## config.mk

```make
export PLATFORM = asap7
export DESIGN_NAME = uart_tx_mux
export DESIGN_NICKNAME = d
export VERILOG_FILES = /design/src/rtl/console_pkg.sv /design/src/rtl/byte_fifo.sv /design/src/rtl/uart_tx_mux.sv
export SDC_FILE = /design/constraint.sdc
export NUM_CORES = 1
export LEC_CHECK = 0
export BUFFER_PORTS_ARGS = -buffer_cell BUFx2_ASAP7_75t_R
export CORE_MARGIN = 1.2
export CORE_UTILIZATION = 64
export CORNER = TC
export CTS_BUF_LIST = BUFx4_ASAP7_75t_R BUFx8_ASAP7_75t_R
export DETAILED_ROUTE_END_ITERATION = 8
export GPL_ROUTABILITY_DRIVEN = 0
export PLACE_DENSITY = 0.92
export SYNTH_ARGS = -nofsm -noshare
export SYNTH_HDL_FRONTEND = slang
export SYNTH_SLANG_ARGS = --single-unit
export TNS_END_PERCENT = 20
```

## constraint.sdc

```tcl
# times in ps, capacitances in fF
create_clock -name clk -period 300 [get_ports clk]
set_input_delay 0 -clock clk [delete_from_list [all_inputs] [get_ports clk]]
set_output_delay 0 -clock clk [all_outputs]
set_load 5 [all_outputs]
```

## src/rtl/console_pkg.sv

```systemverilog
// Shared console types: transmit-mux FSM states and the ASCII control bytes it recognises.
package console_pkg;

  typedef enum logic [1:0] {
    IDLE,
    ISSUE,
    WAIT_BUSY,
    WAIT_DONE
  } tx_mux_state_t;

  localparam logic [7:0] ASCII_CR = 8'h0D;
  localparam logic [7:0] ASCII_LF = 8'h0A;

endpackage

```

## src/rtl/byte_fifo.sv

```systemverilog
// Power-of-two byte FIFO with registered full/empty; head is visible on pop_data while not empty.
// Writes while full and reads while empty are ignored; push and pop in one cycle keep the count.
module byte_fifo #(
  parameter int DATA_WIDTH = 8,
  parameter int FIFO_DEPTH = 16
) (
  input  logic                  clk,
  input  logic                  rst,
  input  logic                  push,
  input  logic [DATA_WIDTH-1:0] push_data,
  input  logic                  pop,
  output logic [DATA_WIDTH-1:0] pop_data,
  output logic                  full,
  output logic                  empty
);

  localparam int AW = $clog2(FIFO_DEPTH);

  logic [DATA_WIDTH-1:0] mem [FIFO_DEPTH];
  logic [AW-1:0]         wr_ptr;
  logic [AW-1:0]         rd_ptr;
  logic [AW:0]           count_q;
  logic [AW:0]           count_d;
  logic                  do_push;
  logic                  do_pop;

  // full is taken from the registered count, so a push into a full FIFO is lost even when a pop frees a slot
  assign do_push  = push && !full;
  assign do_pop   = pop && !empty;
  assign pop_data = mem[rd_ptr];

  always_comb begin
    count_d = count_q;
    if (do_push && !do_pop) begin
      count_d = count_q + 1'b1;
    end else if (!do_push && do_pop) begin
      count_d = count_q - 1'b1;
    end
  end

  always_ff @(posedge clk) begin
    if (do_push) begin
      mem[wr_ptr] <= push_data;
    end
  end

  always_ff @(posedge clk or posedge rst) begin
    if (rst) begin
      wr_ptr  <= '0;
      rd_ptr  <= '0;
      count_q <= '0;
      full    <= 1'b0;
      empty   <= 1'b1;
    end else begin
      if (do_push) begin
        wr_ptr <= wr_ptr + 1'b1;
      end
      if (do_pop) begin
        rd_ptr <= rd_ptr + 1'b1;
      end
      count_q <= count_d;
      full    <= (count_d == (AW + 1)'(FIFO_DEPTH));
      empty   <= (count_d == '0);
    end
  end

endmodule

```

## src/rtl/uart_tx_mux.sv

```systemverilog
// Round-robin merge of NUM_SRC byte FIFOs onto the transmitter start/busy handshake; src_valid to tx_start is 2 cycles.
// Writes to a full source are dropped and flagged in sticky overflow; TX_MUX_CRLF_EN makes every CR be followed by an LF.
module uart_tx_mux
  import console_pkg::*;
#(
  parameter int NUM_SRC      = 2,
  parameter int DATA_WIDTH   = 8,
  parameter int FIFO_DEPTH   = 16,
  parameter int BUSY_TIMEOUT = 4
) (
  input  logic                          clk,
  input  logic                          rst,
  input  logic [NUM_SRC-1:0]            src_valid,
  input  logic [NUM_SRC*DATA_WIDTH-1:0] src_data,
  output logic [NUM_SRC-1:0]            src_full,
  output logic [NUM_SRC-1:0]            overflow,
  output logic                          tx_start,
  output logic [DATA_WIDTH-1:0]         tx_data,
  input  logic                          tx_busy,
  output logic                          idle
);

  localparam int GW = (NUM_SRC > 1) ? $clog2(NUM_SRC) : 1;
  localparam int CW = $clog2(BUSY_TIMEOUT + 1);

  tx_mux_state_t         state_q;
  tx_mux_state_t         state_d;
  logic [GW-1:0]         last_grant_q;
  logic [GW-1:0]         grant;
  logic [CW-1:0]         tmo_q;
  logic [CW-1:0]         tmo_d;
  logic [NUM_SRC-1:0]    fifo_empty;
  logic [NUM_SRC-1:0]    fifo_full;
  logic [NUM_SRC-1:0]    pop;
  logic [DATA_WIDTH-1:0] head [NUM_SRC];
  logic                  any_ready;
  logic                  load_head;
  logic                  load_lf;
  logic                  crlf_due;

  for (genvar g = 0; g < NUM_SRC; g++) begin : g_src
    byte_fifo #(
      .DATA_WIDTH(DATA_WIDTH),
      .FIFO_DEPTH(FIFO_DEPTH)
    ) u_fifo (
      .clk      (clk),
      .rst      (rst),
      .push     (src_valid[g]),
      .push_data(src_data[g*DATA_WIDTH +: DATA_WIDTH]),
      .pop      (pop[g]),
      .pop_data (head[g]),
      .full     (fifo_full[g]),
      .empty    (fifo_empty[g])
    );
  end

  assign src_full  = fifo_full;
  assign any_ready = ~&fifo_empty;

`ifdef TX_MUX_CRLF_EN
  assign crlf_due = (tx_data == DATA_WIDTH'(ASCII_CR));
`else
  assign crlf_due = 1'b0;
`endif

  // first non-empty source after the previous grant, wrapping around
  always_comb begin
    logic          found;
    logic [GW-1:0] cand;
    grant = last_grant_q;
    found = 1'b0;
    cand  = '0;
    for (int k = 1; k <= NUM_SRC; k++) begin
      cand = GW'((int'(last_grant_q) + k) % NUM_SRC);
      if (!found && !fifo_empty[cand]) begin
        grant = cand;
        found = 1'b1;
      end
    end
  end

  always_comb begin
    state_d   = state_q;
    tmo_d     = tmo_q;
    pop       = '0;
    load_head = 1'b0;
    load_lf   = 1'b0;
    tx_start  = 1'b0;
    case (state_q)
      IDLE: begin
        if (!tx_busy && any_ready) begin
          pop[grant] = 1'b1;
          load_head  = 1'b1;
          state_d    = ISSUE;
        end
      end
      ISSUE: begin
        tx_start = 1'b1;
        tmo_d    = '0;
        state_d  = WAIT_BUSY;
      end
      WAIT_BUSY: begin
        if (tx_busy) begin
          state_d = WAIT_DONE;
        end else begin
          tmo_d = tmo_q + 1'b1;
          // a transmitter that never answers still counts as having sent the byte
          if (tmo_d == CW'(BUSY_TIMEOUT)) begin
            load_lf = crlf_due;
            state_d = crlf_due ? ISSUE : IDLE;
          end
        end
      end
      WAIT_DONE: begin
        if (!tx_busy) begin
          load_lf = crlf_due;
          state_d = crlf_due ? ISSUE : IDLE;
        end
      end
      default: state_d = IDLE;
    endcase
  end

  always_ff @(posedge clk or posedge rst) begin
    if (rst) begin
      state_q      <= IDLE;
      last_grant_q <= GW'(NUM_SRC - 1);
      tmo_q        <= '0;
      tx_data      <= '0;
      overflow     <= '0;
      idle         <= 1'b1;
    end else begin
      state_q <= state_d;
      tmo_q   <= tmo_d;
      if (load_head) begin
        tx_data      <= head[grant];
        last_grant_q <= grant;
      end else if (load_lf) begin
        tx_data <= DATA_WIDTH'(ASCII_LF);
      end
      overflow <= overflow | (src_valid & fifo_full);
      idle     <= (&fifo_empty) && (state_q == IDLE);
    end
  end

endmodule

```

Word level (Yosys, flattened, before mapping)
Memory sizes are Yosys's and may differ from the RTL's. Cells that the tools add are included.

Reduce and logical (&&, ||, !) cells: 30. $add $sub $neg: 11. Bitwise gates (word level): 3. Magnitude comparators: 5. Multiplexer cells: 32. Equality and inequality tests: 10.

Operators with widths (number): two-way mux 8 bit (4); two-way mux 5 bit (4); adder 4 x 1 -> 4 bit (second input constant) (4); two-way mux 1 bit (14); logical AND 1 bit (12); two-way mux 2 bit (6); logical NOT 1 bit (11); adder 5 x 1 -> 5 bit (second input constant) (2); == test 5 bit (second input constant) (2); logical NOT 5 bit (2); subtractor 5 x 1 -> 5 bit (second input constant) (2); one-hot mux 2 bit (4 select lines) (1); less-than comparator 1 x 2 -> 1 bit (second input constant) (3); inequality test 2 bit (second input constant) (3); one-hot mux 3 bit (2 select lines) (1); == test 2 bit (second input constant) (2); AND reduction 2 bit (2); adder 3 x 1 -> 3 bit (second input constant) (1); == test 3 bit (second input constant) (1); two-way mux 3 bit (1); inequality test 3 bit (second input constant) (1); AND reduction 3 bit (1); adder 1 bit (second input constant) (2); bitwise AND 2 bit (1); 8 further kinds (8).

Input port bits: 21. RAM bits: 256. Output and inout bits: 14. Memories kept: 2. Register bits: 47. Word-level logic and storage cells: 109.

Memory list: g_src[0].u_fifo.mem (words 16, bits a word 8, rd ports 1, clocked after memory_dff 0, wr ports 1, line byte_fifo.sv:19) `logic [DATA_WIDTH-1:0] mem [FIFO_DEPTH];`; g_src[1].u_fifo.mem (words 16, bits a word 8, rd ports 1, clocked after memory_dff 0, wr ports 1, line byte_fifo.sv:19).

Longest topological paths before layout
Gate-level depths: netlist of run 1.

Depth in word-level cells: 17. Mapped depth: 9. Mapped depth without buffers: 7.

Hierarchy
A second synthesis of run 1 with hierarchy kept.

Cell total of the unflattened synthesis: 1668. Area total of the unflattened synthesis: 217.825 µm².

By module, submodules not included: byte_fifo at g_src[0].u_fifo (times used 1, area each 101.623 µm², cells each 784, sequential area each 43.011 µm²); byte_fifo at g_src[1].u_fifo (times used 1, area each 101.433 µm², cells each 782, sequential area each 43.011 µm²); uart_tx_mux (times used 1, area each 14.770 µm², cells each 102, sequential area each 6.444 µm²).

Worst setup path after synthesis of run 1
OpenSTA, ideal clock, no wires.

Kind: flip-flop to flip-flop. Start: reg g_src[0].u_fifo.rd_ptr[0]. End: reg tx_data[1]. Clock period less this slack: 280.3 ps. Stages on the path, launching flop included: 7. Setup time: 8.7 ps. Setup slack: 19.7 ps. Buffers on the path: 2. Data arrival time: 271.6 ps. Required time: 291.3 ps. Cell sequence: DFFASRHQNx1 > BUFx3 > BUFx2 > OA211x2 > OR3x1 > OA211x2 > OR3x1.

Word-level cells in the longest chain between the ends: 5.

RTL lines: from (decl) (line byte_fifo.sv:21) `logic [AW-1:0] rd_ptr;`; from (signal assigned) (line byte_fifo.sv:59) `rd_ptr <= rd_ptr + 1'b1;`; memory (16 x 8 bit); two-way mux 8 bit (not written as such) (3 in a row) (line uart_tx_mux.sv:136) `tx_data <= head[grant];`; two-way mux 8 bit (line uart_tx_mux.sv:135) `if (load_head) begin`; to (signal assigned) (line uart_tx_mux.sv:136); to (signal assigned) (line uart_tx_mux.sv:139) `tx_data <= DATA_WIDTH'(ASCII_LF);`; to (decl) (line uart_tx_mux.sv:18) `output logic [DATA_WIDTH-1:0] tx_data,`.

No other way between the ends. The select of a mux whose other input is x is not followed. A chain may end at the register's enable or synchronous reset.

Worst setup path in the final report of run 1
Start: reg g_src[0].u_fifo.rd_ptr[0]. End: reg tx_data[7].

Same word-level chain as after synthesis.

==> metrics.txt, run 1 <==
register area share after synthesis 0.4420; cell area power density 29,560 nW/µm²; Required @ worst endpoint 388 ps; Synth Instances 1,616; clock skew 6.886 ps; CP endpoint kind flop; Port Buffers 34; TritonCTS Buffers 36; post-route DRC violation count 0; RSZ-0062 raised after global routing true; synthesized cell area 209.2 µm²; ANT cells 0; core occupancy in the finished layout 0.7187; Final ANT Viol Nets 0; synth unique cells 37; crit path kind flop to flop; Final Setup Violations 5; IO Pins 35; via count 14,860; Skew-Pair Late Insertion Delay 97 ps; max_slew headroom 0.5907; Die Height 20.48 µm; internal power 4.495 mW; Synth area leaders DFFHQNx1 (36%), NAND2x1 (9.7%), DFFASRHQNx1 (8.5%), AO21x1 (7.9%), OA211x2 (7.1%); Fmax 3230 MHz; Die ar. 419.4 µm²; syn avg cell area 0.1295 µm²; placed inst area 213.8 µm²; vias in the first global route 13,420; Root Buffer BUFx4; vias per cell 7.717; first-pass GRT wire length 6899 µm; Final min period 309.6 ps; Tot Pwr 6.829 mW; num rows 66; Reg clk slew, reported paths 17 ps; core footprint 321.4 µm²; fin crit share 1.032; hold depth 5; sequential power share 0.404; Yosys reg bits 303; layout cell share with drive strength beyond 1 0.3291; Tot GR Track Use 0.1270; Nets 1,787; Net Sw Power 2.334 mW; Design Area, Final 231.0 µm²; crit-path cells BUFx6f > NAND2x1 > OA211x2 > OR4x1 > AO32x1 > OR3x1; Clock power frac 0.149; DP HPWL 2901 µm; Post-Route WL 4448 µm; switching share of total power 0.3417; placed cells 1,768; slowest cell on the critical path DFFASRHQNx1; Gate power share 0.447; largest net degree at the start of global routing 45; Slew Viols, Final 0; CP peak stage delay 83 ps; layout filler cell count 1,309; Worst Max-Slew Pin Slew 131.0 ps; # clock sinks 303; Final Non-Filler Cells 1,925; CP arrival 397 ps; max-cap violations 0; crit start category flop; CP Max Fanout 37; DR WL/cell 2.311 µm; Worst R2R Path Depth 6; H-tree depth 2; run status complete, but fails checks; VDD IR-drop max 8.479 mV; worst slack, placed -2.903 ps; Max Buffers Root-to-Sink 3; setup ws final -9.584 ps; grt total ovfl 0; Min Hold Slack 5.710 ps; Die Span X 20.48 µm; CTS tree done; Syn. warnings 1; failing checks negative setup slack; Lkg Pwr 184.8 nW; Hold Crit Class input port to flop; Syn-to-layout area delta 10.43%; Synth area leader DFFHQNx1; 1st-iter DRT viols 461; post-synth top area share 0.3568; Final Hold Vio Count 0; DR pass1 iterations 4; Sum Neg Setup Slack -21.05 ps; Starting Density 0.6509
==> kinds of logic after synthesis <==
logic type             count (synthesis)  share of synthesized area
other                                  1                  0.0002091
AO/OA/AOI/OAI                        473                     0.2296
flip-flops                           303                     0.4420
XOR/XNOR                              22                    0.01687
buffers and inverters                293                    0.08482
AND/OR/NAND/NOR                      524                     0.2265
==> worst paths after layout <==
path	to	from	slack, ps
worst max-delay path	tx_data[7]$_DFFE_PP0P_	g_src[0].u_fifo.rd_ptr[0]$_DFFE_PP0P_	-10
worst min-delay path	g_src[1].u_fifo.mem[3][2]$_DFFE_PP_	src_data[10]	6
worst max register to register	tx_data[7]$_DFFE_PP0P_	g_src[0].u_fifo.rd_ptr[0]$_DFFE_PP0P_	-10
worst min register to register	g_src[1].u_fifo.mem[14][2]$_DFFE_PP_	g_src[1].u_fifo.mem[14][2]$_DFFE_PP_	66
max in group asynchronous	last_grant_q$_DFFE_PP1P_	rst	211
min in group asynchronous	g_src[0].u_fifo.count_q[2]$_DFF_PP0_	rst	6
==> cell usage after synthesis, drive strengths merged <==
library cell	number
AND2	30
AND3	23
AND4	28
AND5	4
AO21	190
AO211	1
AO22	1
AO222	2
AO32	9
AOI21	5
BUF	127
DFFASRHQN	47
DFFHQN	256
INV	166
NAND2	232
NAND3	2
NOR2	131
OA21	127
OA211	128
OAI21	10
OR2	3
OR3	38
OR4	24
OR5	9
TIEHI	1
XNOR2	18
XOR2	4
==> cells in the final DEF (no fill, tap or decap), types with 2 or more instances in the layout <==
master | synthesis | final
DFFHQNx1 | 256 | 256
NAND2x1 | 231 | 229
AO21x1 | 190 | 190
INVx1 | 156 | 155
NOR2x1 | 130 | 129
OA211x2 | 128 | 128
OA21x2 | 127 | 127
BUFx2 | 85 | 119
BUFx3 | 36 | 60
DFFASRHQNx1 | 47 | 47
TIEHIx1 | 1 | 47
BUFx8 | 0 | 44
OR3x1 | 38 | 38
AND4x1 | 28 | 28
AND2x2 | 28 | 26
OR4x1 | 24 | 24
AND3x1 | 21 | 21
XNOR2x2 | 18 | 18
BUFx4 | 0 | 15
INVx2 | 8 | 11
OAI21x1 | 10 | 10
BUFx6f | 4 | 10
OR5x1 | 9 | 9
AO32x1 | 9 | 9
INVx3 | 2 | 6
AOI21x1 | 5 | 5
AND2x4 | 2 | 4
XOR2x2 | 4 | 4
NAND2x2 | 1 | 3
AND5x1 | 4 | 3
OR2x2 | 3 | 3
NOR2x2 | 1 | 2
AO222x2 | 2 | 2
NAND3x1 | 2 | 2
AND3x2 | 2 | 2
BUFx4f | 1 | 2
==> final cells by class <==
class                           count  area [µm²]  share of cell area
Inverter                          166       7.450             0.03225
Clock inverter                      6      0.4082            0.001767
Multi-Input combinational cell   1019       99.41              0.4303
Timing Repair Buffer              193       16.14             0.06987
Tap cell                          132       3.849             0.01666
Tie cell                           47       2.056            0.008899
Sequential cell                   303       92.47              0.4003
Clock buffer                       59       9.229             0.03995
==> layer usage <==
layer	share of wire	vias to the layer above	track usage	wire (µm)
M5	0.024	2	0.02298	108
M3	0.51	1158	0.2749	2281
M4	0.14	108	0.02244	601
M6	0	0	0	0
M1	-	5665	-	-
M2	0.33	7922	0.2935	1456
M7	0	-	0	0
==> worst max-delay path: cells and delay by family, from the launching register on <==
kind                   cells  cell delay (ps)
and+or+nand+nor            3               87
buffers and inverters      1               43
AOI/OAI and AO/OA          2               75
DFF                        1               83
==> sequential cells by signal, summed over array words and instances, names as in the netlist, 3 cells and up <==
register and flops:
g_src.u_fifo.mem 256, tx_data 8, g_src.u_fifo.wr_ptr 8, tmo_q 3
g_src.u_fifo.count_q 10, g_src.u_fifo.rd_ptr 8
==> power by group through the flow <==
stage / combinational [mW] / clock (mW) / sequential [mW]
after floorplan: 2.63 / 0 / 2.70
after global placement: 2.83 / 0 / 2.78
after detailed placement: 2.88 / 0 / 2.79
after CTS: 2.98 / 1.01 / 2.75
after global routing: 3.16 / 1.05 / 2.79
final: 3.06 / 1.02 / 2.76
==> repair_timing <==
| action | 4_1_cts | 5_1_grt |
|---|---|---|
| hold buffers | 84 | 1 |
| setup endpoints to repair | 6 | 18 |
| gates resized for setup | 4 | 8 |
| pin swaps | 0 | 0 |
| setup buffers | 3 | 3 |
| hold endpoints to repair | 322 | 1 |
| gates cloned | 1 | 0 |
Power figures use the tool's default switching activity.
==> run 2, diff against run 1 <==
--- a/config.mk
+++ b/config.mk
@@ -7,12 +7,12 @@
 export LEC_CHECK = 0
 export BUFFER_PORTS_ARGS = -buffer_cell BUFx2_ASAP7_75t_R
 export CORE_MARGIN = 1.2
-export CORE_UTILIZATION = 64
+export CORE_UTILIZATION = 40
 export CORNER = TC
 export CTS_BUF_LIST = BUFx4_ASAP7_75t_R BUFx8_ASAP7_75t_R
 export DETAILED_ROUTE_END_ITERATION = 8
 export GPL_ROUTABILITY_DRIVEN = 0
-export PLACE_DENSITY = 0.92
+export PLACE_DENSITY = 0.66
 export SYNTH_ARGS = -nofsm -noshare
 export SYNTH_HDL_FRONTEND = slang
 export SYNTH_SLANG_ARGS = --single-unit
==> run 2 against run 1 <==
  * Routed wire length about the same
  * Register-to-register slack better by 16 ps
  * Cell count up 1.2%
  * Sequential power about the same
  * Critical path type unchanged
  * Sequential cell count unchanged
  * Clock skew down 1.6 ps
  * The run now ends clean
  * Count of clock-buffer cells in the layout up 3
  * Via count down 2.7%
  * Combinational power down 2%
  * Core utilization down 27 points
  * Critical endpoint is now tx_data[6]$_DFFE_PP0P_
  * Die area up 52%
  * Critical path depth unchanged
==> metrics.txt, run 2 (synthesis results as in run 1) <==
slowest cell on the critical path DFFASRHQNx1; Largest regs g_src.u_fifo.mem: 256 flops, g_src.u_fifo.count_q: 10 flops; RSZ-0062 raised after global routing false; Largest Register g_src.u_fifo.mem; Tot GR Track Use 0.08249; vias in the first global route 12,740; IO Pins 35; Root Buffer BUFx8; Port Buffers 34; VDD IR-drop max 7.169 mV; Skew-Pair Late Insertion Delay 83 ps; Reg clk slew, reported paths 15 ps; Starting Density 0.4048; grt total ovfl 0; crit start category flop; Final ANT Viol Nets 0; fin crit share 0.9787; TritonCTS Buffers 37; via count 14,450; Final Non-Filler Cells 1,949; placed cells 1,809; Fmax 3406 MHz; Nets 1,774; CP Max Fanout 9; clock skew 5.308 ps; max-cap violations 0; H-tree depth 2; CTS tree done; 1st-iter DRT viols 394; vias per cell 7.416; Tot Pwr 6.779 mW; post-route DRC violation count 0; cell area power density 29,340 nW/µm²; Final Setup Violations 0; WL M2 1826 µm; Final Hold Vio Count 0; Slew Viols, Final 0; commonest non-fill, non-tap cell in the layout DFFHQNx1; Die ar. 638.5 µm²; first-pass GRT wire length 6821 µm; layout filler cell count 2,502; DR WL/cell 2.280 µm; DR pass1 iterations 4; layout cell share with drive strength beyond 1 0.3234; run status complete, no violations; setup ws final 6.401 ps; Lkg Pwr 184.0 nW; Die Span X 25.27 µm; Worst Max-Slew Pin Slew 136.0 ps; crit path kind flop to flop; worst slack, placed 3.191 ps; most frequent cells in the layout DFFHQNx1 (256), NAND2x1 (231), AO21x1 (190); Sum Neg Setup Slack 0 ps; DR WL M3 2133 µm; Post-Route WL 4444 µm; ANT cells 0; num rows 84; Syn-to-layout area delta 10.45%; DP HPWL 3000 µm; CP peak stage delay 77 ps; # clock sinks 303; CP endpoint kind flop; core footprint 516.8 µm²; CP arrival 370 ps; max_slew headroom 0.5750; crit-path cells BUFx3 > AND2x2 > OA211x2 > OR4x1 > AO222x2 > AO21x1; Final min period 293.6 ps; Max Buffers Root-to-Sink 3; WL M4 366 µm; Required @ worst endpoint 377 ps; Die Height 25.27 µm; largest net degree at the start of global routing 35; Largest register FFs 256; Hold Crit Class input port to flop
-- run 2: metal layers --
metal	GRT usage	part of all wire	vias up
M6	0	0.0014	3
M2	0.2021	0.41	7971
M7	0	0.00045	-
M1	-	-	5640
M4	0.01663	0.082	98
M5	0.01823	0.024	7
M3	0.1646	0.48	735
-- run 2: what timing repair did --
| action | CTS | global route |
|---|---|---|
| endpoints found under the hold margin | 304 | 0 |
| hold buffers | 70 | 0 |
| endpoints found under the setup margin | 2 | 8 |
| resized for setup | 1 | 5 |
| cloned | 0 | 1 |
| setup buffers | 0 | 2 |
-- run 2: where the power goes --
group,total [mW],switching [mW],internal (mW)
Sequential,2.74,0.456,2.28
Combinational,2.99,1.38,1.61
Clock,1.05,0.431,0.620
Total,6.78,2.27,4.51
-- run 2: worst max-delay path, delay by kind of cell, from the launching register on --
kind	cells	cell delay, ps
AO/OA/AOI/OAI	3	106
AND/OR/NAND/NOR	2	69
flip-flops	1	77
buffers and inverters	1	33
-- run 2: worst paths after layout --
kind | cells past startpoint | startpoint | to | slack [ps]
min in group asynchronous | 7 | rst | last_grant_q$_DFFE_PP1P_ | 11
min | 4 | src_data[6] | g_src[0].u_fifo.mem[5][6]$_DFFE_PP_ | 4
min reg2reg | 2 | g_src[1].u_fifo.mem[4][6]$_DFFE_PP_ | g_src[1].u_fifo.mem[4][6]$_DFFE_PP_ | 66
max reg2reg | 6 | g_src[0].u_fifo.rd_ptr[1]$_DFFE_PP0P_ | tx_data[6]$_DFFE_PP0P_ | 6
max | 6 | g_src[0].u_fifo.rd_ptr[1]$_DFFE_PP0P_ | tx_data[6]$_DFFE_PP0P_ | 6
max in group asynchronous | 8 | rst | g_src[1].u_fifo.wr_ptr[1]$_DFFE_PP0P_ | 192
-- run 2: layout make-up --
type,instances,area (µm²),area share
clock buffers,62,9.754,0.04221
tie cells,47,2.056,0.008897
multi-input cells,1019,99.11,0.4289
flip-flops and latches,303,92.47,0.4002
clock inverters,5,0.3208,0.001388
inverters,166,7.450,0.03224
well taps,168,4.899,0.02120
repair buffers,179,15.00,0.06493
-- run 2: metrics by stage --
stage	instance area [µm²]	util	hold slack [ps]
global route	231.1	0.4471	0.9232
detailed placement	215.2	0.4164	29.08
floorplan	211.2	-	6.739
CTS	230.5	0.4459	1.025
finish	231.1	0.4471	4.120
global placement	215.2	0.4164	28.82
==> run 3, diff against run 2 <==
==> constraint.sdc (replaced) <==
# times in ps, capacitances in fF
create_clock -name clk -period 280 [get_ports clk]
set_input_delay 0 -clock clk [delete_from_list [all_inputs] [get_ports clk]]
set_output_delay 0 -clock clk [all_outputs]
set_load 5 [all_outputs]
==> run 3 against run 2 <==
  * The run now ends with negative setup slack unresolved
  * Clock power grew 11%
  * First-iteration DRC count fell by 17%
  * Routed wire length grew 3.9%
  * Cell count rose by 1.7%
  * Global-route usage up 0.29 points
  * Sequential share of layout area shrank 1.1 points
  * Clock skew down 0.80 ps
  * Final area rose by 2.8%
  * Non-clock buffer count up 32
  * Register-to-register slack got worse by 16 ps
  * Setup slack worse by 16 ps
  * Largest cell class unchanged
  * Highest routed layer is now M5
==> metrics.txt, run 3 (synthesis results as in run 1) <==
crit start category flop; DR WL/cell 2.328 µm; CP Max Fanout 7; Die Height 25.27 µm; Post-Route WL 4617 µm; Largest register FFs 256; reg-to-reg startpoint g_src[1].u_fifo.rd_ptr[0]$_DFFE_PP0P_; post-route DRC violation count 0; Worst R2R Path Depth 8; max_slew headroom 0.5864; Required @ worst endpoint 358 ps; Final ANT Viol Nets 0; Reg clk slew, reported paths 15 ps; Port Buffers 34; IO Pins 35; grt M4 use 0.01675; ANT cells 0; placed cells 1,831; Die ar. 638.5 µm²; Skew-Pair Late Insertion Delay 84 ps; Final min period 290.0 ps; Nets 1,807; Max Buffers Root-to-Sink 3; layout filler cell count 2,526; Die Span X 25.27 µm; run status complete, but fails checks; cell area power density 31,650 nW/µm²; CP arrival 368 ps; Final Hold Vio Count 0; Slew Viols, Final 0; VDD IR-drop max 6.997 mV; GRT busiest layer M2; # clock sinks 303; fin crit share 1.036; DR WL M3 2281 µm; DR pass1 iterations 4; core footprint 516.8 µm²; commonest non-fill, non-tap cell in the layout DFFHQNx1; Fmax 3448 MHz; 1st-iter DRT viols 326; vias per cell 7.401; Largest regs g_src.u_fifo.mem: 256 flops, g_src.u_fifo.count_q: 10 flops; Largest Register g_src.u_fifo.mem; first-pass GRT wire length 7031 µm; global-route M2 utilization 0.2010; grt total ovfl 0; M3 Usage GRT 0.1776; Root Buffer BUFx8; worst hold start src_data[3]; num rows 84; TritonCTS Buffers 38; layout cell share with drive strength beyond 1 0.3388; Lkg Pwr 195.2 nW; RSZ-0062 raised after global routing true; DP HPWL 3058 µm; Final Non-Filler Cells 1,983; Syn-to-layout area delta 13.52%; Worst Max-Slew Pin Slew 132.4 ps; crit path kind flop to flop; CTS tree done; R2R setup slack -10 ps; largest net degree at the start of global routing 28; Sum Neg Setup Slack -41.18 ps; Hold Crit Class input port to flop; H-tree depth 2; Tot GR Track Use 0.08543; Final Setup Violations 6; FF-to-FF End tx_data[5]$_DFFE_PP0P_; vias in the first global route 13,130; via count 14,680; setup ws final -10.02 ps; hold depth 4; WL M2 1797 µm; max-cap violations 0; CP endpoint kind flop; WL M4 424 µm; most frequent cells in the layout DFFHQNx1 (256), NAND2x1 (230), AO21x1 (190); Starting Density 0.4048; clock skew 4.509 ps; failing checks negative setup slack; Endpoint, Worst Hold g_src[0].u_fifo.mem[9][3]$_DFFE_PP_
## run 3: worst max path at each step
stage,from,end,slack (ps),cells past startpoint
6_report,g_src[1].u_fifo.rd_ptr[0]$_DFFE_PP0P_,tx_data[5]$_DFFE_PP0P_,-10,8
5_1_grt,g_src[1].u_fifo.rd_ptr[0]$_DFFE_PP0P_,tx_data[0]$_DFFE_PP0P_,-15,8
4_1_cts,g_src[1].u_fifo.rd_ptr[0]$_DFFE_PP0P_,tx_data[0]$_DFFE_PP0P_,-3,8
3_5_place_dp,g_src[1].u_fifo.rd_ptr[0]$_DFFE_PP0P_,tx_data[7]$_DFFE_PP0P_,-14,7
3_3_place_gp,g_src[1].u_fifo.rd_ptr[0]$_DFFE_PP0P_,tx_data[4]$_DFFE_PP0P_,-10,7
2_1_floorplan,g_src[0].u_fifo.full$_DFF_PP0_,g_src[0].u_fifo.mem[15][7]$_DFFE_PP_,-0.3,7
## run 3: what timing repair did
action / 4_1_cts / 5_1_grt
cloned: 6 / 2
endpoints found under the hold margin: 296 / 0
pin swaps: 3 / 13
gates resized for setup: 14 / 16
endpoints found under the setup margin: 9 / 20
setup buffers: 8 / 1
hold buffers: 67 / 0
## run 3: per-stage QoR
stage / cell area (µm²) / power [mW] / hold slack, ps / setup WS (ps) / util
after floorplan: 211.2 / 5.706 / 6.739 / -0.3239 / -
after global placement: 218.5 / 6.158 / 29.16 / -10.24 / 0.4228
after detailed placement: 218.5 / 6.179 / 28.98 / -14.25 / 0.4228
after CTS: 236.5 / 7.476 / 0.9318 / -2.972 / 0.4576
after global routing: 237.5 / 7.757 / 1.586 / -15.17 / 0.4595
final: 237.5 / 7.517 / 5.236 / -10.02 / 0.4595
## run 3: critical path, stage by stage (launching register included)
cell and delay (ps):
DFFASRHQNx1 66, BUFx6f 27, BUFx24 25, NAND2x1 9, OA211x2 36, OR3x1 31
AO21x1 29, AND3x1 25, OR3x1 29
## run 3: metal layers
layer	up-vias	share of wire
M7	-	0
M5	0	0.024
M1	5707	-
M2	8093	0.39
M4	100	0.092
M3	777	0.49
M6	0	0
## run 3: cell type report
class                      instances  area, µm²  share of cell area
tie                               47      2.056            0.008657
clock inverter                     6     0.3937            0.001658
timing repair buffer             211      20.38             0.08583
sequential                       303      92.47              0.3894
clock buffer                      63      10.22             0.04304
multi-input combinational       1019      99.54              0.4191
inverter                         166      7.523             0.03168
tap                              168      4.899             0.02063
## run 3: where the power goes
part | internal, mW | switching (mW)
clock network | 0.700 | 0.467
registers | 2.44 | 0.468
logic | 1.88 | 1.56
